This design was run with modified .lib files in place of the original ASAP7 PDK's. Gate delays, capacitances and power were changed (see the excerpt below), so these are not the results of the original ASAP7. The PDK's .lef, .gds and wire RC files are unchanged.

==> src/rtl/aes_io_bridge_if.sv <==
// Pin-side and core-side signal bundle for the AES byte/word bridge.
// The slave modport is the bridge itself; the master modport is whoever drives it.
interface aes_io_bridge_if #(
  parameter int IN_W   = 8,
  parameter int OUT_W  = 8,
  parameter int WORD_W = 32,
  parameter int DEPTH  = 4,
  parameter int DIV_W  = 4
);
  localparam int LVL_W = $clog2(DEPTH) + 1;

  logic              shi;
  logic [IN_W-1:0]   in_data;
  logic              msb_first;
  logic              flush;
  logic [WORD_W-1:0] up_word;
  logic              up_valid;
  logic              up_ready;
  logic [LVL_W-1:0]  in_level;
  logic              overflow;
  logic [WORD_W-1:0] down_word;
  logic              down_valid;
  logic              down_ready;
  logic [DIV_W-1:0]  div_bits;
  logic [OUT_W-1:0]  chip_data;
  logic              sho;

  modport slave (
    input  shi, in_data, msb_first, flush, up_ready, down_word, down_valid, div_bits,
    output up_word, up_valid, in_level, overflow, down_ready, chip_data, sho
  );

  modport master (
    output shi, in_data, msb_first, flush, up_ready, down_word, down_valid, div_bits,
    input  up_word, up_valid, in_level, overflow, down_ready, chip_data, sho
  );
endinterface

==> src/rtl/aes_io_bridge.sv <==
// Byte-stream <-> word bridge: packs input lanes into words held in a small
// first-word-fall-through FIFO, and serialises result words into output lanes
// at a programmable lane period.
module aes_io_bridge #(
  parameter int IN_W   = 8,
  parameter int OUT_W  = 8,
  parameter int WORD_W = 32,
  parameter int DEPTH  = 4,
  parameter int DIV_W  = 4
) (
  input  logic            clk,
  input  logic            rst,
  aes_io_bridge_if.slave  bus
);
  localparam int RI    = WORD_W / IN_W;
  localparam int RO    = WORD_W / OUT_W;
  localparam int CNT_W = (RI > 1) ? $clog2(RI) : 1;
  localparam int IDX_W = (RO > 1) ? $clog2(RO) : 1;
  localparam int PTR_W = (DEPTH > 1) ? $clog2(DEPTH) : 1;
  localparam int LVL_W = $clog2(DEPTH) + 1;

  localparam logic [CNT_W-1:0] LAST_IN  = CNT_W'(RI - 1);
  localparam logic [IDX_W-1:0] LAST_OUT = IDX_W'(RO - 1);
  localparam logic [LVL_W-1:0] FULL_LVL = LVL_W'(DEPTH);

  localparam logic [0:0] IDLE = 1'b0;
  localparam logic [0:0] SEND = 1'b1;

  // ---------------- packer + input FIFO ----------------
  logic [WORD_W-1:0] pack_reg;
  logic [WORD_W-1:0] pack_next;
  logic [CNT_W-1:0]  cnt_reg;
  logic [CNT_W-1:0]  lane_in;
  logic [WORD_W-1:0] mem [DEPTH];
  logic [PTR_W-1:0]  wr_ptr_reg;
  logic [PTR_W-1:0]  rd_ptr_reg;
  logic [LVL_W-1:0]  level_reg;
  logic              overflow_reg;
  logic              push;
  logic              pop;
  logic              full;
  logic              accept;

  // Merge the incoming lane into the partial word; the completed word is pushed straight from here
  always_comb begin
    lane_in   = bus.msb_first ? (LAST_IN - cnt_reg) : cnt_reg;
    pack_next = pack_reg;
    pack_next[lane_in*IN_W +: IN_W] = bus.in_data;
  end

  assign push   = bus.shi && (cnt_reg == LAST_IN) && !bus.flush;
  assign pop    = bus.up_ready && (level_reg != '0) && !bus.flush;
  assign full   = (level_reg == FULL_LVL);
  // A pop in the same cycle frees the slot the push needs
  assign accept = push && (!full || pop);

  // Lane counter and partial word; flush and reset abandon any partial word
  always_ff @(posedge clk) begin
    if (rst || bus.flush) begin
      cnt_reg  <= '0;
      pack_reg <= '0;
    end else if (bus.shi) begin
      pack_reg <= pack_next;
      cnt_reg  <= (cnt_reg == LAST_IN) ? '0 : cnt_reg + 1'b1;
    end
  end

  // FIFO storage, written only when the push is accepted
  always_ff @(posedge clk) begin
    if (accept) mem[wr_ptr_reg] <= pack_next;
  end

  // FIFO pointers, occupancy and sticky overflow
  always_ff @(posedge clk) begin
    if (rst || bus.flush) begin
      wr_ptr_reg   <= '0;
      rd_ptr_reg   <= '0;
      level_reg    <= '0;
      overflow_reg <= 1'b0;
    end else begin
      if (accept) wr_ptr_reg <= wr_ptr_reg + 1'b1;
      if (pop)    rd_ptr_reg <= rd_ptr_reg + 1'b1;
      if (accept && !pop)      level_reg <= level_reg + 1'b1;
      else if (!accept && pop) level_reg <= level_reg - 1'b1;
      if (push && !accept) overflow_reg <= 1'b1;
    end
  end

  // Head word is masked while empty so stale RAM contents never leak out
  assign bus.up_valid = (level_reg != '0);
  assign bus.up_word  = bus.up_valid ? mem[rd_ptr_reg] : '0;
  assign bus.in_level = level_reg;
  assign bus.overflow = overflow_reg;

  // ---------------- output serialiser ----------------
  logic [0:0]        state_reg;
  logic [WORD_W-1:0] sword_reg;
  logic              smsb_reg;
  logic [DIV_W-1:0]  div_reg;
  logic [DIV_W-1:0]  tmr_reg;
  logic [IDX_W-1:0]  idx_reg;
  logic [IDX_W-1:0]  lane_out;
  logic [OUT_W-1:0]  chip_reg;
  logic              sho_reg;

  assign lane_out = smsb_reg ? (LAST_OUT - idx_reg) : idx_reg;

  // Serialiser FSM: latch a word in IDLE, then issue one lane every D+1 cycles
  always_ff @(posedge clk) begin
    if (rst) begin
      state_reg <= IDLE;
      sword_reg <= '0;
      smsb_reg  <= 1'b0;
      div_reg   <= '0;
      tmr_reg   <= '0;
      idx_reg   <= '0;
      chip_reg  <= '0;
      sho_reg   <= 1'b0;
    end else begin
      sho_reg <= 1'b0;
      case (state_reg)
        IDLE: begin
          if (bus.down_valid) begin
            sword_reg <= bus.down_word;
            smsb_reg  <= bus.msb_first;
            div_reg   <= bus.div_bits;
            tmr_reg   <= bus.div_bits;
            idx_reg   <= '0;
            state_reg <= SEND;
          end
        end
        SEND: begin
          if (tmr_reg != '0) begin
            tmr_reg <= tmr_reg - 1'b1;
          end else begin
            chip_reg <= sword_reg[lane_out*OUT_W +: OUT_W];
            sho_reg  <= 1'b1;
            tmr_reg  <= div_reg;
            idx_reg  <= idx_reg + 1'b1;
            if (idx_reg == LAST_OUT) state_reg <= IDLE;
          end
        end
        default: state_reg <= IDLE;
      endcase
    end
  end

  assign bus.down_ready = (state_reg == IDLE);
  assign bus.chip_data  = chip_reg;
  assign bus.sho        = sho_reg;
endmodule

==> src/flat_wrapper.sv <==
// flat-port wrapper written by rule: the top's interface ports become plain ports
module aes_io_bridge_flat 
#(
  parameter int IN_W   = 8,
  parameter int OUT_W  = 8,
  parameter int WORD_W = 32,
  parameter int DEPTH  = 4,
  parameter int DIV_W  = 4
)
  (clk, rst, bus_shi, bus_in_data, bus_msb_first, bus_flush, bus_up_ready, bus_down_word, bus_down_valid, bus_div_bits, bus_up_word, bus_up_valid, bus_in_level, bus_overflow, bus_down_ready, bus_chip_data, bus_sho);
  aes_io_bridge_if #(.IN_W(IN_W), .OUT_W(OUT_W), .WORD_W(WORD_W), .DEPTH(DEPTH), .DIV_W(DIV_W)) bus_i ();
  input  logic clk;
  input  logic rst;
  input wire logic [$bits(bus_i.shi)-1:0] bus_shi;
  input wire logic [$bits(bus_i.in_data)-1:0] bus_in_data;
  input wire logic [$bits(bus_i.msb_first)-1:0] bus_msb_first;
  input wire logic [$bits(bus_i.flush)-1:0] bus_flush;
  input wire logic [$bits(bus_i.up_ready)-1:0] bus_up_ready;
  input wire logic [$bits(bus_i.down_word)-1:0] bus_down_word;
  input wire logic [$bits(bus_i.down_valid)-1:0] bus_down_valid;
  input wire logic [$bits(bus_i.div_bits)-1:0] bus_div_bits;
  output wire logic [$bits(bus_i.up_word)-1:0] bus_up_word;
  output wire logic [$bits(bus_i.up_valid)-1:0] bus_up_valid;
  output wire logic [$bits(bus_i.in_level)-1:0] bus_in_level;
  output wire logic [$bits(bus_i.overflow)-1:0] bus_overflow;
  output wire logic [$bits(bus_i.down_ready)-1:0] bus_down_ready;
  output wire logic [$bits(bus_i.chip_data)-1:0] bus_chip_data;
  output wire logic [$bits(bus_i.sho)-1:0] bus_sho;
  assign bus_i.shi = bus_shi;
  assign bus_i.in_data = bus_in_data;
  assign bus_i.msb_first = bus_msb_first;
  assign bus_i.flush = bus_flush;
  assign bus_i.up_ready = bus_up_ready;
  assign bus_i.down_word = bus_down_word;
  assign bus_i.down_valid = bus_down_valid;
  assign bus_i.div_bits = bus_div_bits;
  assign bus_up_word = bus_i.up_word;
  assign bus_up_valid = bus_i.up_valid;
  assign bus_in_level = bus_i.in_level;
  assign bus_overflow = bus_i.overflow;
  assign bus_down_ready = bus_i.down_ready;
  assign bus_chip_data = bus_i.chip_data;
  assign bus_sho = bus_i.sho;
  aes_io_bridge #(.IN_W(IN_W), .OUT_W(OUT_W), .WORD_W(WORD_W), .DEPTH(DEPTH), .DIV_W(DIV_W)) u_core (.clk(clk), .rst(rst), .bus(bus_i));
endmodule
==> config.mk <==
export PLATFORM = asap7
export DESIGN_NAME = aes_io_bridge_flat
export DESIGN_NICKNAME = d
export VERILOG_FILES = /design/src/rtl/aes_io_bridge_if.sv /design/src/rtl/aes_io_bridge.sv /design/src/flat_wrapper.sv
export SDC_FILE = /design/constraint.sdc
export NUM_CORES = 1
export LEC_CHECK = 0
export ABC_AREA = 1
export BUFFER_PORTS_ARGS = -buffer_cell BUFx2_ASAP7_75t_R
export CORE_MARGIN = 1.5
export CORE_UTILIZATION = 50
export CORNER = TC
export DETAILED_ROUTE_END_ITERATION = 6
export GPL_TIMING_DRIVEN = 1
export PLACE_DENSITY = 0.77
export SLEW_MARGIN = 20
export SYNTH_ARGS = -nofsm -noshare
export SYNTH_HDL_FRONTEND = slang
export SYNTH_SLANG_ARGS = --single-unit
export TC_NLDM_LIB_FILES = /design/modified/asap7sc7p5t_AO_RVT_TT_nldm_211120.lib /design/modified/asap7sc7p5t_INVBUF_RVT_TT_nldm_220122.lib /design/modified/asap7sc7p5t_OA_RVT_TT_nldm_211120.lib /design/modified/asap7sc7p5t_SIMPLE_RVT_TT_nldm_211120.lib /design/modified/asap7sc7p5t_SEQ_RVT_TT_nldm_220123.lib
==> constraint.sdc <==
# times in ps, capacitances in fF
create_clock -name clk -period 730 [get_ports clk]
set_input_delay 73 -clock clk [delete_from_list [all_inputs] [get_ports clk]]
set_output_delay 73 -clock clk [all_outputs]
set_load 5 [all_outputs]
==> asap7_excerpts/config.mk <==
# From asap7/config.mk (excerpt)
# A value set with ?= is a default, which the design's own settings replace.
export DONT_USE_CELLS          = *x1p*_ASAP7* *xp*_ASAP7*
export DONT_USE_CELLS          += SDF* ICG*
export IO_PLACER_H             ?= M4
export IO_PLACER_V             ?= M5
export PLACE_DENSITY ?= 0.60
export MIN_ROUTING_LAYER       ?= M2
export MIN_CLK_ROUTING_LAYER   ?= M4
export MAX_ROUTING_LAYER       ?= M7
==> asap7_excerpts/tech.lef <==
# From asap7/lef/asap7_tech_1x_201209.lef (excerpt)
LAYER M1
  TYPE ROUTING ;
  DIRECTION VERTICAL ;
  PITCH 0.036 ;
  WIDTH 0.018 ;
END M1
LAYER M2
  TYPE ROUTING ;
  DIRECTION HORIZONTAL ;
  WIDTH 0.018 ;
  PITCH 0.045 0.036 ;
END M2
LAYER M3
  TYPE ROUTING ;
  DIRECTION VERTICAL ;
  PITCH 0.036 ;
  WIDTH 0.018 ;
END M3
LAYER M4
  TYPE ROUTING ;
  DIRECTION HORIZONTAL ;
  PITCH 0.048 ;
  WIDTH 0.024 ;
END M4
LAYER M5
  TYPE ROUTING ;
  DIRECTION VERTICAL ;
  PITCH 0.048 ;
  WIDTH 0.024 ;
END M5
LAYER M6
  TYPE ROUTING ;
  DIRECTION HORIZONTAL ;
  PITCH 0.064 ;
  WIDTH 0.032 ;
END M6
LAYER M7
  TYPE ROUTING ;
  DIRECTION VERTICAL ;
  PITCH 0.064 ;
  WIDTH 0.032 ;
  TYPE ROUTING ;
  DIRECTION VERTICAL ;
END M7
# From asap7/lef/asap7sc7p5t_28_R_1x_220121a.lef (excerpt)
SITE asap7sc7p5t
  CLASS CORE ;
  SIZE 0.054 BY 0.270 ;
END asap7sc7p5t
==> asap7_excerpts/setRC.tcl <==
# From asap7/setRC.tcl (excerpt)
# kohm/um and fF/um, for estimates until the routed wires are extracted.
set_layer_rc -layer M2 -resistance 4.62311E-02 -capacitance 1.84542E-01
set_layer_rc -layer M3 -resistance 3.63251E-02 -capacitance 1.53955E-01
set_layer_rc -layer M4 -resistance 2.03083E-02 -capacitance 1.89434E-01
set_layer_rc -layer M5 -resistance 1.93005E-02 -capacitance 1.71593E-01
set_layer_rc -layer M6 -resistance 1.18619E-02 -capacitance 1.76146E-01
set_layer_rc -layer M7 -resistance 1.25311E-02 -capacitance 1.47030E-01
set_wire_rc -signal -resistance 3.23151E-02 -capacitance 1.73323E-01
set_wire_rc -clock -resistance 5.13971E-02 -capacitance 1.44549E-01
==> asap7_excerpts/modified/cells.lib <==
/* modified .lib: these are not the original PDK's values */
/* An excerpt, not the whole library; the values are the modified ones that the flow read. It holds,
   for a selection of cell families, the type with the most total area after synthesis of run 1. It
   also covers part of the worst setup path after layout of run 1. Delay tables are given for some
   arcs of that path, cut to the rows and columns near its slews and loads. The other tables are
   samples, cut to their first index points. All files have the units and conditions of the first.
   Other cells, attributes and tables are omitted. */
/* /design/modified/asap7sc7p5t_AO_RVT_TT_nldm_211120.lib (modified) */
library (asap7sc7p5t_AO_RVT_TT_nldm_211120) {
  delay_model : table_lookup;
  capacitive_load_unit (1,ff);
  leakage_power_unit : "1pW";
  time_unit : "1ps";
  voltage_unit : "1V";
  nom_voltage : 0.7;
  lu_table_template (delay_template_7x7_x1) {
    variable_1 : input_net_transition;
    variable_2 : total_output_net_capacitance;
  }
  power_lut_template (power_template_7x7_x1) {
    variable_1 : input_transition_time;
    variable_2 : total_output_net_capacitance;
  }
  cell (AO21x1_ASAP7_75t_R) {
    area : 0.08748;
    leakage_power () {
      value : 201.413;
    }
    pin (Y) {
      direction : output;
      function : "(A1 * A2) + (B)";
      internal_power () {
        related_pin : "B";
        when : "(!A1 * !A2)";
        rise_power (power_template_7x7_x1) {
          index_1 ("5, 10, 20");
          index_2 ("0.72, 1.44, 2.88");
          values ( \
            "0.106126, 0.110382, 0.113867", \
            "0.101758, 0.105774, 0.109387", \
            "0.0974778, 0.100863, 0.105422" \
          );
        }
      }
    }
    pin (A1) {
      direction : input;
      capacitance : 0.572706;
    }
    pin (A2) {
      direction : input;
      capacitance : 0.587121;
    }
    pin (B) {
      direction : input;
      capacitance : 0.587859;
    }
  }
  cell (AOI21x1_ASAP7_75t_R) {
    area : 0.11664;
    pin (Y) {
      direction : output;
      function : "(!A1 * !B) + (!A2 * !B)";
      timing () {
        related_pin : "A1";
        timing_sense : negative_unate;
        timing_type : combinational;
        cell_rise (delay_template_7x7_x1) {
          index_1 ("10, 20");
          index_2 ("0.36, 0.72, 1.44");
          values ( \
            "12.1335, 14.0835, 17.8888", \
            "14.5309, 16.8783, 21.1071" \
          );
        }
      }
    }
    pin (A1) {
      direction : input;
      capacitance : 1.1459;
    }
    pin (A2) {
      direction : input;
      capacitance : 0.992188;
    }
    pin (B) {
      direction : input;
      capacitance : 1.1684;
    }
  }
}
/* /design/modified/asap7sc7p5t_INVBUF_RVT_TT_nldm_220122.lib (modified) */
library (asap7sc7p5t_INVBUF_RVT_TT_nldm_211120) {
  lu_table_template (delay_template_7x7_x1) {
    variable_1 : input_net_transition;
    variable_2 : total_output_net_capacitance;
  }
  cell (BUFx2_ASAP7_75t_R) {
    area : 0.0729;
    leakage_power () {
      value : 286.495;
    }
    pin (Y) {
      direction : output;
      function : "A";
      timing () {
        related_pin : "A";
        timing_sense : positive_unate;
        timing_type : combinational;
        cell_rise (delay_template_7x7_x1) {
          index_1 ("20, 40, 80");
          index_2 ("2.88, 5.76");
          values ( \
            "24.7495, 30.589", \
            "30.1088, 36.0092", \
            "37.3334, 43.2766" \
          );
        }
      }
    }
    pin (A) {
      direction : input;
      capacitance : 0.560993;
    }
  }
  cell (BUFx3_ASAP7_75t_R) {
    area : 0.08748;
    pin (Y) {
      direction : output;
      function : "A";
      timing () {
        related_pin : "A";
        timing_sense : positive_unate;
        timing_type : combinational;
        cell_fall (delay_template_7x7_x1) {
          index_1 ("80, 160, 320");
          index_2 ("23.04, 46.08");
          values ( \
            "61.1187, 85.3814", \
            "73.6047, 97.9011", \
            "90.874, 115.018" \
          );
        }
      }
    }
    pin (A) {
      direction : input;
      capacitance : 0.661069;
    }
  }
  cell (INVx1_ASAP7_75t_R) {
    area : 0.04374;
    leakage_power () {
      value : 96.6901;
    }
    pin (Y) {
      direction : output;
      function : "!A";
      timing () {
        related_pin : "A";
        timing_sense : negative_unate;
        timing_type : combinational;
        cell_rise (delay_template_7x7_x1) {
          index_1 ("5, 10, 20");
          index_2 ("0.72, 1.44");
          values ( \
            "8.91022, 12.6952", \
            "11.2222, 14.9845", \
            "14.9552, 19.6965" \
          );
        }
      }
    }
    pin (A) {
      direction : input;
      capacitance : 0.681921;
    }
  }
}
/* /design/modified/asap7sc7p5t_OA_RVT_TT_nldm_211120.lib (modified) */
library (asap7sc7p5t_OA_RVT_TT_nldm_211120) {
  lu_table_template (delay_template_7x7_x1) {
    variable_1 : input_net_transition;
    variable_2 : total_output_net_capacitance;
  }
  cell (OAI21x1_ASAP7_75t_R) {
    area : 0.11664;
    leakage_power () {
      value : 296.98;
    }
    pin (Y) {
      direction : output;
      function : "(!A1 * !A2) + (!B)";
      timing () {
        related_pin : "A1";
        timing_sense : negative_unate;
        timing_type : combinational;
        cell_rise (delay_template_7x7_x1) {
          index_1 ("5, 10, 20");
          index_2 ("0.72, 1.44");
          values ( \
            "15.1875, 19.3767", \
            "17.4174, 21.6487", \
            "22.0429, 26.4938" \
          );
        }
      }
    }
    pin (A1) {
      direction : input;
      capacitance : 0.94554;
    }
    pin (A2) {
      direction : input;
      capacitance : 0.809622;
    }
    pin (B) {
      direction : input;
      capacitance : 1.06309;
    }
  }
}
/* /design/modified/asap7sc7p5t_SIMPLE_RVT_TT_nldm_211120.lib (modified) */
library (asap7sc7p5t_SIMPLE_RVT_TT_nldm_211120) {
  lu_table_template (delay_template_7x7_x1) {
    variable_1 : input_net_transition;
    variable_2 : total_output_net_capacitance;
  }
  power_lut_template (power_template_7x7_x1) {
    variable_1 : input_transition_time;
    variable_2 : total_output_net_capacitance;
  }
  cell (AND2x2_ASAP7_75t_R) {
    area : 0.08748;
    leakage_power () {
      value : 295.078;
    }
    pin (Y) {
      direction : output;
      function : "(A * B)";
      timing () {
        related_pin : "A";
        timing_sense : positive_unate;
        timing_type : combinational;
        cell_rise (delay_template_7x7_x1) {
          index_1 ("5, 10, 20");
          index_2 ("1.44, 2.88");
          values ( \
            "24.7232, 29.2821", \
            "26.2643, 30.8095", \
            "29.2015, 33.7389" \
          );
        }
      }
    }
    pin (A) {
      direction : input;
      capacitance : 0.497826;
    }
    pin (B) {
      direction : input;
      capacitance : 0.542112;
    }
  }
  cell (NAND2x1_ASAP7_75t_R) {
    area : 0.08748;
    leakage_power () {
      value : 145.977;
    }
    pin (Y) {
      direction : output;
      function : "(!A) + (!B)";
      timing () {
        related_pin : "A";
        timing_sense : negative_unate;
        timing_type : combinational;
        cell_rise (delay_template_7x7_x1) {
          index_1 ("5, 10, 20");
          index_2 ("0.72, 1.44");
          values ( \
            "12.245, 15.7427", \
            "14.2691, 17.8817", \
            "18.5858, 22.1303" \
          );
        }
      }
    }
    pin (A) {
      direction : input;
      capacitance : 0.960478;
    }
    pin (B) {
      direction : input;
      capacitance : 0.960621;
    }
  }
  cell (NOR2x1_ASAP7_75t_R) {
    area : 0.08748;
    leakage_power () {
      value : 113.247;
    }
    pin (Y) {
      direction : output;
      function : "(!A * !B)";
      timing () {
        related_pin : "A";
        timing_sense : negative_unate;
        timing_type : combinational;
        cell_rise (delay_template_7x7_x1) {
          index_1 ("5, 10, 20");
          index_2 ("0.72, 1.44, 2.88");
          values ( \
            "15.9534, 20.7761, 30.2768", \
            "18.538, 23.3987, 32.9488", \
            "22.6415, 28.0503, 37.6517" \
          );
        }
      }
      internal_power () {
        related_pin : "B";
        rise_power (power_template_7x7_x1) {
          index_1 ("5, 10, 20");
          index_2 ("0.72, 1.44");
          values ( \
            "0.193869, 0.197668", \
            "0.187722, 0.193569", \
            "0.183502, 0.186617" \
          );
        }
      }
    }
    pin (A) {
      direction : input;
      capacitance : 0.89121;
    }
    pin (B) {
      direction : input;
      capacitance : 0.90529;
    }
  }
  cell (OR3x1_ASAP7_75t_R) {
    area : 0.08748;
    leakage_power () {
      value : 138.301;
    }
    pin (Y) {
      direction : output;
      function : "(A) + (B) + (C)";
      timing () {
        related_pin : "A";
        timing_sense : positive_unate;
        timing_type : combinational;
        cell_rise (delay_template_7x7_x1) {
          index_1 ("5, 10");
          index_2 ("0.72, 1.44, 2.88");
          values ( \
            "11.9742, 14.7285, 19.9626", \
            "13.4824, 16.2314, 21.4738" \
          );
        }
      }
    }
    pin (A) {
      direction : input;
      capacitance : 0.479122;
    }
    pin (B) {
      direction : input;
      capacitance : 0.44798;
    }
    pin (C) {
      direction : input;
      capacitance : 0.448212;
    }
  }
  cell (XOR2x2_ASAP7_75t_R) {
    area : 0.16038;
    leakage_power () {
      value : 394.837;
    }
    pin (Y) {
      direction : output;
      function : "(A * !B) + (!A * B)";
      timing () {
        related_pin : "A";
        timing_sense : positive_unate;
        timing_type : combinational;
        when : "!B";
        cell_rise (delay_template_7x7_x1) {
          index_1 ("5, 10");
          index_2 ("1.44, 2.88, 5.76");
          values ( \
            "21.5015, 25.1481, 31.3977", \
            "22.6275, 26.2716, 32.5211" \
          );
        }
      }
    }
    pin (A) {
      direction : input;
      capacitance : 0.893212;
    }
    pin (B) {
      direction : input;
      capacitance : 0.94287;
    }
  }
}
/* /design/modified/asap7sc7p5t_SEQ_RVT_TT_nldm_220123.lib (modified) */
library (asap7sc7p5t_SEQ_RVT_TT_nldm_220123) {
  lu_table_template (delay_template_7x7) {
    variable_1 : input_net_transition;
    variable_2 : total_output_net_capacitance;
  }
  power_lut_template (passive_power_template_7x1) {
    variable_1 : input_transition_time;
  }
  cell (DFFHQNx1_ASAP7_75t_R) {
    area : 0.2916;
    leakage_power () {
      value : 275.684;
    }
    pin (QN) {
      direction : output;
      function : "IQN";
    }
    pin (CLK) {
      direction : input;
      capacitance : 0.375041;
      internal_power () {
        when : "(!D * !QN)";
        fall_power (passive_power_template_7x1) {
          index_1 ("5, 10, 20");
          values ( \
            "0.372994, 0.370763, 0.366929" \
          );
        }
      }
    }
    pin (D) {
      direction : input;
      capacitance : 0.441469;
    }
    ff (IQN,IQNN) {
      clocked_on : "CLK";
      next_state : "!D";
    }
  }
  cell (DFFHQNx2_ASAP7_75t_R) {
    area : 0.30618;
    pin (QN) {
      direction : output;
      function : "IQN";
      timing () {
        related_pin : "CLK";
        timing_sense : non_unate;
        timing_type : rising_edge;
        cell_fall (delay_template_7x7) {
          index_1 ("10, 20");
          index_2 ("11.52, 23.04, 46.08");
          values ( \
            "115.984, 145.079, 197.01", \
            "120.35, 149.449, 201.378" \
          );
        }
      }
    }
    pin (CLK) {
      direction : input;
      capacitance : 0.375139;
    }
    pin (D) {
      direction : input;
      capacitance : 0.441633;
    }
    ff (IQN,IQNN) {
      clocked_on : "CLK";
      next_state : "!D";
    }
  }
}
(results with the modified .lib)
# --- The excerpt's cells in the synthesized netlist of run 1 ---
synth_cells_by_type:
  columns: ["cell", "n", "area_um2"]
  rows:
  - ["DFFHQNx1", 225, 65.610]
  - ["AO21x1", 270, 23.620]
  - ["AOI21x1", 96, 11.197]
  - ["NOR2x1", 104, 9.098]
  - ["OAI21x1", 74, 8.631]
  - ["NAND2x1", 95, 8.311]
  - ["INVx1", 165, 7.217]
  - ["BUFx2", 86, 6.269]
  - ["BUFx3", 13, 1.137]
  - ["XOR2x2", 7, 1.123]
  - ["OR3x1", 12, 1.050]
  - ["AND2x2", 11, 0.962]
  - ["types not in the excerpt (19)", 109, 12.087]
  - ["total", 1267, 156.312]

# --- Worst setup path after layout of run 1, arc by arc ---
# Loads are pin plus wire capacitance. Wire resistance can move a delay away from a plain table lookup.
layout_launch:
  path_kind: "flip-flop to output port"
  launch_clk_at_ps: 95.9
layout_path_arcs:
  columns: ["cell", "arc", "edges", "input_wire_delay_ps", "input_transition_ps", "fanout", "load_fF", "cell_delay_ps", "t_out_ps"]
  rows:
  - ["DFFHQNx2", "CLK->QN", "rise->fall", 0.0, 15.6, 28, 23.80, 144.0, 239.9]
  - ["BUFx3", "A->Y", "fall->fall", 3.0, 141.7, 38, 29.82, 73.6, 316.5]
  - ["AO21x1", "A2->Y", "fall->fall", 10.0, 83.5, 1, 0.76, 45.7, 372.2]
  - ["AO21x1", "B->Y", "fall->fall", 0.1, 15.3, 1, 1.32, 33.2, 405.4]
  - ["AOI21x1", "A1->Y", "fall->rise", 0.1, 19.3, 1, 1.38, 20.5, 426.0]
  - ["BUFx2", "A->Y", "rise->rise", 0.3, 43.7, 1, 5.16, 35.1, 461.5]
layout_path_end:
  arrival_ps: 462.1
  required_ps: 657.0
  setup_slack_ps: 194.9

(results with the modified .lib)
==> metrics.txt, run 1 <==
# TYPE chip_impl_metric gauge
chip_impl_metric{name="irDropWorstVdd",unit="mV"} 0.943
chip_impl_metric{name="post_cts.repair.setup_buffers",unit=""} 0
chip_impl_metric{name="synth_fp_nets",unit=""} 1318
chip_impl_info{name="path_class",value="flop to output pin"} 1
chip_impl_metric{name="global_route_usage_over_all_layers",unit="%"} 7.86
chip_impl_info{name="critical_path.endpoint_type",value="output pin"} 1
chip_impl_metric{name="clock_latency",unit="ps"} 96
chip_impl_metric{name="setup_tns",unit="ps"} 0
chip_impl_metric{name="setup_violations",unit=""} 0
chip_impl_metric{name="achievable-frequency",unit="MHz"} 1870
chip_impl_metric{name="routed_wire_length_per_instance",unit="um"} 1.94
chip_impl_info{name="cts.root.buffer_cell",value="BUFx4"} 1
chip_impl_metric{name="detail_route.wirelength",unit="um"} 2800
chip_impl_metric{name="clk_transition_reported_paths",unit="ps"} 16
chip_impl_metric{name="netlist-cell-type-count",unit=""} 31
chip_impl_metric{name="post-route-worst-setup-slack",unit="ps"} 195
chip_impl_metric{name="initial_utilization",unit="%"} 50.4
chip_impl_info{name="outcome",value="completed"} 1
chip_impl_metric{name="worst-endpoint-required",unit="ps"} 657
chip_impl_metric{name="drt_first_pass_iters",unit=""} 4
chip_impl_metric{name="finalMaxSlewViolations",unit=""} 0
chip_impl_info{name="cpMostUsedCell",value="AO21x1"} 1
chip_impl_metric{name="share_of_layout_cells_above_drive_strength_1",unit="%"} 19.6
chip_impl_metric{name="max_cap_viol_count",unit=""} 0
chip_impl_metric{name="tightest_pin_transition",unit="ps"} 228
chip_impl_metric{name="worst_ep_arrival",unit="ps"} 462
chip_impl_metric{name="antenna_cells_inserted",unit=""} 0
chip_impl_metric{name="cts_hold_buf",unit=""} 0
chip_impl_metric{name="pre_cts_ws",unit="ps"} 239
chip_impl_metric{name="viasPerCell",unit=""} 6.95
chip_impl_metric{name="grt_first_pass_wirelength",unit="um"} 4580
chip_impl_metric{name="routability_congestion_estimate_from_global_placement",unit=""} 0.545
chip_impl_metric{name="total_nets_final",unit=""} 1348
chip_impl_metric{name="placementRows",unit=""} 65
chip_impl_metric{name="leakage_power",unit="nW"} 222
chip_impl_metric{name="cts_inserted_buffers",unit=""} 24
chip_impl_metric{name="clk_path_buf_depth",unit=""} 3
chip_impl_metric{name="max_stage_delay",unit="ps"} 144
chip_impl_metric{name="cell_area_power_density",unit="mW/mm^2"} 3480
chip_impl_metric{name="die_wd",unit="um"} 20.7
chip_impl_metric{name="route.vias.total",unit=""} 10000
chip_impl_metric{name="synth.yosys.warnings",unit=""} 1
chip_impl_info{name="layout_common_cells",value="270 x AO21x1, 224 x DFFHQNx1, 169 x INVx1"} 1
chip_impl_metric{name="grt_overflow_total",unit=""} 0
chip_impl_metric{name="largest_reg_flops",unit=""} 128
chip_impl_metric{name="grt_max_degree",unit=""} 51
chip_impl_metric{name="clock-skew-final",unit="ps"} 8.85
chip_impl_metric{name="syn_area",unit="um^2"} 156
chip_impl_metric{name="slew_headroom",unit="%"} 28.7
chip_impl_metric{name="fp.coreArea",unit="um^2"} 310
chip_impl_metric{name="postSynthCellCount",unit=""} 1267
chip_impl_metric{name="count_of_input_and_output_buffers",unit=""} 97
chip_impl_metric{name="crit_path_max_fanout",unit=""} 38
chip_impl_metric{name="cts.repair.resized",unit=""} 0
chip_impl_info{name="tritoncts",value="done"} 1
chip_impl_metric{name="dp.final_hpwl",unit="um"} 1910
chip_impl_info{name="layout.cells.most_common",value="AO21x1"} 1
chip_impl_metric{name="tcrit_tclk_final",unit="%"} 73.3
chip_impl_metric{name="synth_seq_cells",unit=""} 225
chip_impl_info{name="timing.critical_path.cells",value="BUFx3, AO21x1, AO21x1, AOI21x1, BUFx2"} 1
chip_impl_metric{name="areaGrowthSynthToFinish",unit="%"} 5.75
chip_impl_metric{name="cts.sinks",unit=""} 225
chip_impl_metric{name="detailedRoute.firstIterationViolations",unit=""} 276
chip_impl_metric{name="first_global_vias",unit=""} 9318
chip_impl_metric{name="synth.avg_cell_area",unit="um^2"} 0.123
chip_impl_metric{name="floorplan.die_area",unit="um^2"} 428
chip_impl_metric{name="period_needed",unit="ps"} 535
chip_impl_info{name="timing.critical_path.slowest_stage_cell",value="DFFHQNx2"} 1
chip_impl_info{name="min_path_type",value="primary input to flop"} 1
chip_impl_metric{name="detail_route.drc_violations",unit=""} 0
chip_impl_info{name="grt_setup_unrepaired",value="false"} 1
chip_impl_metric{name="post_detailed_route_count_of_antenna_violating_nets",unit=""} 0
chip_impl_metric{name="num_io_pins",unit=""} 98
chip_impl_metric{name="die_height",unit="um"} 20.7
chip_impl_metric{name="cts_max_level",unit=""} 1
chip_impl_metric{name="synth_sequential_area_ratio",unit="%"} 42.0
chip_impl_metric{name="final_hold_viol_count",unit=""} 0
chip_impl_info{name="setup.worst_path.start_class",value="flop"} 1
[logic make-up (layout without fill, tap and decap cells)]
kind of cell | Yosys count | count (layout) | synth area share, %
AOI/OAI and AO/OA | 514 | 514 | 32.9
DFF | 225 | 225 | 42.0
xor gates and xnor gates | 8 | 8 | 0.821
buffers and inverters | 279 | 327 | 10.6
and+or+nand+nor | 241 | 241 | 13.7
[Yosys cell counts]
cell	instances	area, um^2
AO21x1	270	23.6
DFFHQNx1	225	65.6
INVx1	165	7.22
NOR2x1	104	9.10
AOI21x1	96	11.2
NAND2x1	95	8.31
BUFx2	86	6.27
OAI21x1	74	8.63
AO21x2	38	3.88
OA211x2	18	2.10
OA21x2	15	1.53
BUFx3	13	1.14
OR3x1	12	1.05
AND2x2	11	0.962
BUFx6f	8	1.17
XOR2x2	7	1.12
AND3x1	6	0.525
OR2x2	6	0.525
NAND2x2	3	0.437
BUFx4f	2	0.233
INVx4	2	0.175
NAND3x1	2	0.321
AND4x1	1	0.102
AO221x1	1	0.146
AOI22x1	1	0.146
BUFx12f	1	0.262
INVx2	1	0.0583
INVx3	1	0.0729
OAI22x1	1	0.146
OR4x1	1	0.102
XNOR2x2	1	0.160
[stage by stage]
step           total power, mW  area, um^2  instances  hold slack (ps)  util, %
4_1_cts                  0.580         165       1445             1.89     53.3
3_3_place_gp             0.388         160       1401             70.8     51.5
5_1_grt                  0.598         165       1445           0.0588     53.3
6_report                 0.576         165       1445             6.24     53.3
2_1_floorplan            0.376         156       1267             68.3        -
3_5_place_dp             0.389         160       1401             71.1     51.5
[critical path: cells and delay by family, from the launching register on]
family | cells | cell delay [ps]
buffers and inverters | 2 | 109
DFF | 1 | 144
AOI/OAI and AO/OA | 3 | 99
[worst paths after layout]
kind                                       startpoint                           endpoint  slack, ps  depth (start not counted)
setup / recovery                                 flop                    bus_up_word[25]        195                          5
hold / removal                       bus_down_word[9]   u_core.sword_reg[9]$_SDFFE_PP0P_          6                          3
setup reg to reg  u_core.bus.in_level[0]$_SDFFE_PP0P_        u_core.mem[0][31]$_DFFE_PP_        274                          8
hold reg to reg     u_core.sword_reg[13]$_SDFFE_PP0P_  u_core.sword_reg[13]$_SDFFE_PP0P_         71                          1
[layer usage]
metal	share of wire [%]	up-vias	wire, um	track usage (%)
M7	0	-	0	0
M4	9.1	59	256	2.51
M2	41	5400	1160	18.9
M1	-	4158	-	-
M5	2.0	0	57	1.13
M3	47	428	1330	15.7
M6	0	0	0	0
[cell type report]
class                   count  area [um^2]
fillers                  1620          145
well taps                 130         3.79
flip-flops and latches    225         65.6
multi-input cells         763         74.1
clock buffers              37         5.23
clock inverters             7        0.350
repair buffers            114         8.62
inverters                 169         7.57
[power breakdown]
part	total (mW)	leakage (nW)	internal, mW	switching [mW]
registers	0.271	60.9	0.256	0.0150
logic	0.111	147	0.0464	0.0647
clock network	0.194	14.6	0.0811	0.112
(Power assumes the default switching activity.)
==> inputs of run 2 (changes only) <==
PLACE_DENSITY = 0.8   (was 0.77)
clock period = 490 ps   (was 730 ps; I/O delays follow)
(results with the modified .lib)
==> run 2 against run 1 <==
Effect of this change: sequential share of layout area shrank 1.2 points; sequential power grew 49%; highest routed layer unchanged; hold slack gained 0.51 ps; wire length grew 5.5%; register-to-register slack lost 180 ps; utilization grew 1.7 points; clock skew shrank 1.6 ps; critical path depth grew 1; global-route usage grew 0.42 points; critical path type unchanged; sequential cell count is the same.
==> metrics.txt, run 2 (synthesis gave the netlist of run 1 again) <==
# TYPE chip_impl_metric gauge
chip_impl_info{name="tritoncts",value="done"} 1
chip_impl_info{name="critical_path.endpoint_type",value="output pin"} 1
chip_impl_metric{name="finish.instance_area",unit="um^2"} 170
chip_impl_info{name="worstSetupEndpoint",value="bus_up_word[0]"} 1
chip_impl_info{name="rr_startpoint",value="u_core.bus.in_level[0]$_SDFFE_PP0P_"} 1
chip_impl_metric{name="tightest_pin_transition",unit="ps"} 172
chip_impl_metric{name="largest_reg_flops",unit=""} 128
chip_impl_info{name="grt_setup_unrepaired",value="false"} 1
chip_impl_metric{name="cp_num_cells",unit=""} 6
chip_impl_metric{name="post_cts.repair.setup_buffers",unit=""} 0
chip_impl_metric{name="detail_route.drc_violations",unit=""} 0
chip_impl_metric{name="num_io_pins",unit=""} 98
chip_impl_metric{name="drt_first_pass_iters",unit=""} 4
chip_impl_metric{name="final_hold_viol_count",unit=""} 0
chip_impl_metric{name="share_of_layout_cells_above_drive_strength_1",unit="%"} 23.6
chip_impl_info{name="cp-startpoint",value="u_core.bus.in_level[0]$_SDFFE_PP0P_"} 1
chip_impl_metric{name="die_wd",unit="um"} 20.7
chip_impl_metric{name="clk_path_buf_depth",unit=""} 3
chip_impl_info{name="outcome",value="completed"} 1
chip_impl_metric{name="grt_max_degree",unit=""} 65
chip_impl_info{name="timing.critical_path.slowest_stage_cell",value="DFFHQNx1"} 1
chip_impl_metric{name="worst-endpoint-required",unit="ps"} 441
chip_impl_metric{name="dr_wl_m3",unit="um"} 1410
chip_impl_metric{name="max_stage_delay",unit="ps"} 81
chip_impl_metric{name="postPlaceCellArea",unit="um^2"} 161
chip_impl_metric{name="total_nets_final",unit=""} 1415
chip_impl_info{name="min_path_type",value="primary input to flop"} 1
chip_impl_metric{name="finalMaxSlewViolations",unit=""} 0
chip_impl_metric{name="worstRegToRegCells",unit=""} 8
chip_impl_metric{name="post_detailed_route_count_of_antenna_violating_nets",unit=""} 0
chip_impl_metric{name="detailedRoute.firstIterationViolations",unit=""} 259
chip_impl_metric{name="cts_inserted_buffers",unit=""} 24
chip_impl_info{name="setup.worst_path.start_class",value="flop"} 1
chip_impl_info{name="timing.critical_path.cells",value="NAND2x1, OR2x2, INVx2, BUFx3, AOI21x1, BUFx2"} 1
chip_impl_metric{name="period_needed",unit="ps"} 467
chip_impl_metric{name="m2Wirelength",unit="um"} 1120
chip_impl_metric{name="crit_path_max_fanout",unit=""} 12
chip_impl_metric{name="detail_route.wirelength",unit="um"} 2960
chip_impl_metric{name="clock_latency",unit="ps"} 93
chip_impl_metric{name="tcrit_tclk_final",unit="%"} 95.3
chip_impl_info{name="r2r_end",value="u_core.mem[2][3]$_DFFE_PP_"} 1
chip_impl_metric{name="global_route_usage_over_all_layers",unit="%"} 8.27
chip_impl_info{name="path_class",value="flop to output pin"} 1
chip_impl_info{name="layout_common_cells",value="270 x AO21x1, 224 x DFFHQNx1, 165 x INVx1, 165 x BUFx2, 104 x NOR2x1"} 1
chip_impl_info{name="layout.cells.most_common",value="AO21x1"} 1
chip_impl_metric{name="viasPerCell",unit=""} 6.96
chip_impl_metric{name="antenna_cells_inserted",unit=""} 0
chip_impl_metric{name="initial_utilization",unit="%"} 50.4
chip_impl_metric{name="grt_first_pass_wirelength",unit="um"} 4790
chip_impl_metric{name="irDropWorstVdd",unit="mV"} 1.51
chip_impl_metric{name="routability_congestion_estimate_from_global_placement",unit=""} 0.557
chip_impl_metric{name="slew_headroom",unit="%"} 46.4
chip_impl_metric{name="m4_length",unit="um"} 336
chip_impl_metric{name="dp.final_hpwl",unit="um"} 1960
chip_impl_metric{name="routed_wire_length_per_instance",unit="um"} 1.96
chip_impl_metric{name="cell_area_power_density",unit="mW/mm^2"} 5020
chip_impl_metric{name="setup_tns",unit="ps"} 0
chip_impl_metric{name="rrSetupSlack",unit="ps"} 92
chip_impl_metric{name="grt_overflow_total",unit=""} 0
chip_impl_metric{name="route.vias.total",unit=""} 10500
chip_impl_metric{name="worstPathBufferInverterCount",unit=""} 3
chip_impl_metric{name="areaGrowthSynthToFinish",unit="%"} 9.02
chip_impl_metric{name="floorplan.die_area",unit="um^2"} 428
chip_impl_metric{name="hold_ws",unit="ps"} 6.75
chip_impl_info{name="cts.root.buffer_cell",value="BUFx4"} 1
chip_impl_metric{name="clk_transition_reported_paths",unit="ps"} 15
chip_impl_metric{name="cts.sinks",unit=""} 225
chip_impl_metric{name="clock-skew-final",unit="ps"} 7.26
chip_impl_metric{name="die_height",unit="um"} 20.7
chip_impl_metric{name="fp.coreArea",unit="um^2"} 310
chip_impl_info{name="path_delay_family",value="buffers and inverters"} 1
chip_impl_metric{name="placementRows",unit=""} 65
chip_impl_metric{name="leakage_power",unit="nW"} 236
chip_impl_metric{name="setup_violations",unit=""} 0
chip_impl_metric{name="worst_ep_arrival",unit="ps"} 418
chip_impl_metric{name="count_of_input_and_output_buffers",unit=""} 97
chip_impl_metric{name="max_cap_viol_count",unit=""} 0
chip_impl_metric{name="cts_max_level",unit=""} 1
chip_impl_metric{name="achievable-frequency",unit="MHz"} 2140
chip_impl_metric{name="first_global_vias",unit=""} 10000
## run 2: cell types whose count changed in the layout (fill, tap and decap cells not counted)
| cell | before | now |
|---|---|---|
| BUFx6f | 1 | 6 |
| BUFx3 | 16 | 19 |
| BUFx4f | 7 | 4 |
| INVx4 | 3 | 2 |
| INVx3 | 2 | 1 |
| BUFx8 | 21 | 22 |
| BUFx2 | 103 | 165 |
| INVx1 | 169 | 165 |
| INVx2 | 2 | 4 |
## run 2: cell type report
class / instances / area (um^2)
Timing Repair Buffer: 181 / 13.9
Clock buffer: 38 / 5.28
Fill cell: 1506 / 139
Sequential cell: 225 / 65.6
Clock inverter: 3 / 0.131
Multi-Input combinational cell: 763 / 74.1
Tap cell: 130 / 3.79
Inverter: 169 / 7.57
## run 2: worst min-delay path by stage
stage | startpoint | end | slack (ps) | cells after the start
global route | bus_msb_first | u_core.smsb_reg$_SDFFE_PP0P_ | 1 | 2
global placement | u_core.sword_reg[12]$_SDFFE_PP0P_ | u_core.sword_reg[12]$_SDFFE_PP0P_ | 71 | 1
finish | bus_down_valid | u_core.state_reg$_SDFF_PP0_ | 7 | 3
CTS | bus_down_word[4] | u_core.sword_reg[4]$_SDFFE_PP0P_ | 0.3 | 4
detailed placement | u_core.sword_reg[15]$_SDFFE_PP0P_ | u_core.sword_reg[15]$_SDFFE_PP0P_ | 71 | 1
floorplan | bus_div_bits[3] | u_core.div_reg[3]$_SDFFE_PP0P_ | 61 | 2
## run 2: what timing repair did
item | CTS | global route
hold endpoints to repair | 39 | 3
resized for setup | 0 | 1
setup endpoints to repair | 0 | 7
hold buffers | 56 | 3
## run 2: power by group
group          leakage, nW  internal (mW)  switching (mW)
sequential            60.9          0.381          0.0226
clock                 14.4          0.120           0.159
combinational          161         0.0731          0.0988
total                  236          0.574           0.280
## run 2: through the flow
step	setup slack, ps	utilization [%]	power, mW	instances
floorplan	123	-	0.561	1267
global placement	100	51.9	0.578	1409
detailed placement	93.8	51.9	0.580	1409
CTS	11.6	54.9	0.857	1506
global route	3.70	55.0	0.886	1509
finish	22.8	55.0	0.855	1509
## run 2: worst register-to-register path, delay by kind of cell, from the launching register on
kind / cells / stage delay [ps]
AOI/OAI and AO/OA: 1 / 27
DFF: 1 / 81
buffers and inverters: 2 / 68
and+or+nand+nor: 5 / 204
## run 2: metal layers
| layer | up-vias | share of wire (%) | track usage, % |
|---|---|---|---|
| M1 | 4289 | - | - |
| M2 | 5625 | 38 | 18.9 |
| M3 | 511 | 48 | 17.0 |
| M4 | 81 | 11 | 2.61 |
| M5 | 0 | 2.8 | 1.60 |
| M6 | 0 | 0 | 0 |
| M7 | - | 0 | 0 |
==> inputs of run 3 (changes only) <==
==> constraint.sdc (replaced) <==
# times in ps, capacitances in fF
create_clock -name clk -period 490 [get_ports clk]
set_input_delay 49 -clock clk [delete_from_list [all_inputs] [get_ports clk]]
set_output_delay 49 -clock clk [all_outputs]
set_load 1 [all_outputs]
(results with the modified .lib)
==> run 3 against run 2 <==
Effect of this change: die area unchanged; cell count down 0.33%; largest cell class unchanged; first-iteration DRC count grew 29%; total power down 2.1%; fmax up 3.2%; via count about the same; sequential power about the same; critical path depth fell by 1.
==> metrics.txt, run 3 (synthesis gave the netlist of run 1 again) <==
# TYPE chip_impl_metric gauge
chip_impl_info{name="rr_startpoint",value="u_core.bus.in_level[0]$_SDFFE_PP0P_"} 1
chip_impl_metric{name="worst_ep_arrival",unit="ps"} 403
chip_impl_info{name="grt_setup_unrepaired",value="false"} 1
chip_impl_info{name="timing.hold.worst.start",value="bus_msb_first"} 1
chip_impl_metric{name="setup_violations",unit=""} 0
chip_impl_metric{name="seq_power_share",unit="%"} 48.2
chip_impl_metric{name="placementRows",unit=""} 65
chip_impl_metric{name="detail_route.wirelength",unit="um"} 2960
chip_impl_metric{name="total_switching_power",unit="uW"} 277
chip_impl_metric{name="detail_route.drc_violations",unit=""} 0
chip_impl_metric{name="worst-endpoint-required",unit="ps"} 441
chip_impl_metric{name="clk_path_buf_depth",unit=""} 3
chip_impl_metric{name="slew_headroom",unit="%"} 44.4
chip_impl_info{name="min_path_type",value="primary input to flop"} 1
chip_impl_info{name="layout.cells.most_common",value="AO21x1"} 1
chip_impl_metric{name="finalMaxSlewViolations",unit=""} 0
chip_impl_metric{name="die_wd",unit="um"} 20.7
chip_impl_metric{name="fp.coreArea",unit="um^2"} 310
chip_impl_info{name="layout_common_cells",value="270 x AO21x1, 224 x DFFHQNx1, 169 x INVx1"} 1
chip_impl_info{name="tritoncts",value="done"} 1
chip_impl_metric{name="total_nets_final",unit=""} 1409
chip_impl_metric{name="cts.sinks",unit=""} 225
chip_impl_metric{name="setup_tns",unit="ps"} 0
chip_impl_metric{name="global_route_usage_over_all_layers",unit="%"} 8.23
chip_impl_info{name="cts.root.buffer_cell",value="BUFx4"} 1
chip_impl_metric{name="cts_max_level",unit=""} 1
chip_impl_metric{name="route.vias.total",unit=""} 10500
chip_impl_metric{name="clock_power_share",unit="%"} 31.7
chip_impl_metric{name="first_global_vias",unit=""} 9876
chip_impl_metric{name="clock-skew-final",unit="ps"} 6.85
chip_impl_metric{name="clk_transition_reported_paths",unit="ps"} 17
chip_impl_info{name="setup.worst_path.start_class",value="flop"} 1
chip_impl_metric{name="cts_inserted_buffers",unit=""} 23
chip_impl_metric{name="detailedRoute.firstIterationViolations",unit=""} 335
chip_impl_metric{name="grt_max_degree",unit=""} 65
chip_impl_info{name="min_to",value="u_core.smsb_reg$_SDFFE_PP0P_"} 1
chip_impl_metric{name="num_io_pins",unit=""} 98
chip_impl_metric{name="drt_first_pass_iters",unit=""} 4
chip_impl_metric{name="postLayoutCoreUtil",unit="%"} 54.7
chip_impl_info{name="path_class",value="flop to output pin"} 1
chip_impl_metric{name="cell_area_power_density",unit="mW/mm^2"} 4940
chip_impl_metric{name="floorplan.die_area",unit="um^2"} 428
chip_impl_metric{name="routability_congestion_estimate_from_global_placement",unit=""} 0.548
chip_impl_metric{name="areaGrowthSynthToFinish",unit="%"} 8.46
chip_impl_metric{name="post_cts.repair.setup_buffers",unit=""} 0
chip_impl_metric{name="leakage_power",unit="nW"} 233
chip_impl_metric{name="initial_utilization",unit="%"} 50.4
chip_impl_metric{name="internal_power",unit="uW"} 560
chip_impl_metric{name="hold_depth",unit=""} 2
chip_impl_metric{name="tightest_pin_transition",unit="ps"} 178
chip_impl_info{name="r2r_end",value="u_core.mem[1][24]$_DFFE_PP_"} 1
chip_impl_info{name="outcome",value="completed"} 1
chip_impl_metric{name="largest_reg_flops",unit=""} 128
chip_impl_metric{name="irDropWorstVdd",unit="mV"} 1.35
chip_impl_metric{name="routed_wire_length_per_instance",unit="um"} 1.97
chip_impl_metric{name="tcrit_tclk_final",unit="%"} 92.3
chip_impl_metric{name="dp.final_hpwl",unit="um"} 1910
chip_impl_metric{name="grt_overflow_total",unit=""} 0
chip_impl_metric{name="switch_share",unit="%"} 33.1
chip_impl_metric{name="die_height",unit="um"} 20.7
chip_impl_metric{name="max_cap_viol_count",unit=""} 0
chip_impl_metric{name="achievable-frequency",unit="MHz"} 2210
chip_impl_metric{name="hold_ws",unit="ps"} 8.17
chip_impl_metric{name="rrSetupSlack",unit="ps"} 83
chip_impl_metric{name="clock_latency",unit="ps"} 91
chip_impl_metric{name="grt_first_pass_wirelength",unit="um"} 4770
chip_impl_metric{name="final_hold_viol_count",unit=""} 0
chip_impl_metric{name="period_needed",unit="ps"} 452
chip_impl_metric{name="pwr-share-comb",unit="%"} 20.1
chip_impl_metric{name="count_of_input_and_output_buffers",unit=""} 97
chip_impl_metric{name="post_detailed_route_count_of_antenna_violating_nets",unit=""} 0
chip_impl_metric{name="worstRegToRegCells",unit=""} 9
chip_impl_metric{name="totalPowerFinal",unit="uW"} 837
chip_impl_metric{name="viasPerCell",unit=""} 6.98
chip_impl_metric{name="share_of_layout_cells_above_drive_strength_1",unit="%"} 23.1
chip_impl_metric{name="antenna_cells_inserted",unit=""} 0
chip_impl_metric{name="crit_path_max_fanout",unit=""} 64
chip_impl_info{name="critical_path.endpoint_type",value="output pin"} 1
## run 3: changes by cell type in the layout (fill, tap and decap cells not counted), moves of 2 or more
cell and change:
BUFx3 -4, BUFx4f -4, INVx1 +4, BUFx8 -2
## run 3: layout make-up
cell class / instances / area, um^2
Sequential cell: 225 / 65.6
Inverter: 169 / 7.57
Fill cell: 1520 / 140
Multi-Input combinational cell: 763 / 74.1
Timing Repair Buffer: 176 / 13.5
Clock buffer: 33 / 4.53
Tap cell: 130 / 3.79
Clock inverter: 8 / 0.365
## run 3: critical path, cell delays in order (launching register included)
cell and delay (ps):
DFFHQNx2 86, BUFx3 70, AO21x1 54, AO21x1 34, AOI21x1 21, BUFx2 29
## run 3: worst max-delay path by stage
| stage | endpoint | slack, ps | cells after the start |
|---|---|---|---|
| 3_3_place_gp | u_core.mem[1][29]$_DFFE_PP_ | 95 | 9 |
| 6_report | bus_up_word[5] | 38 | 5 |
| 2_1_floorplan | u_core.mem[1][22]$_DFFE_PP_ | 142 | 9 |
| 4_1_cts | bus_up_word[6] | 23 | 6 |
| 5_1_grt | bus_up_word[6] | 17 | 6 |
| 3_5_place_dp | u_core.mem[1][28]$_DFFE_PP_ | 88 | 9 |
## run 3: power by group through the flow
stage	Sequential [mW]	Combinational [mW]	Clock [mW]
after floorplan	0.411	0.146	0
after global placement	0.414	0.160	0
after detailed placement	0.414	0.161	0
after CTS	0.404	0.167	0.268
after global routing	0.405	0.177	0.285
final	0.404	0.168	0.265
## run 3: metal layers
metal / wire length, um / track usage, %
M2: 1150 / 19.1
M3: 1440 / 16.9
M4: 297 / 2.33
M5: 77 / 1.59
M6: 0 / 0
M7: 0 / 0
## run 3: stage by stage
stage / setup slack, ps / instance area [um^2] / instances
floorplan: 142 / 156 / 1267
detailed placement: 87.6 / 160 / 1405
global route: 16.6 / 170 / 1504
finish: 37.5 / 170 / 1504
CTS: 23.0 / 169 / 1503
global placement: 94.7 / 160 / 1405
## run 3: what timing repair did
| action | CTS | global route |
|---|---|---|
| gates resized for setup | 0 | 1 |
| endpoints found under the setup margin | 0 | 1 |
| hold endpoints to repair | 39 | 1 |
| hold buffers | 57 | 1 |
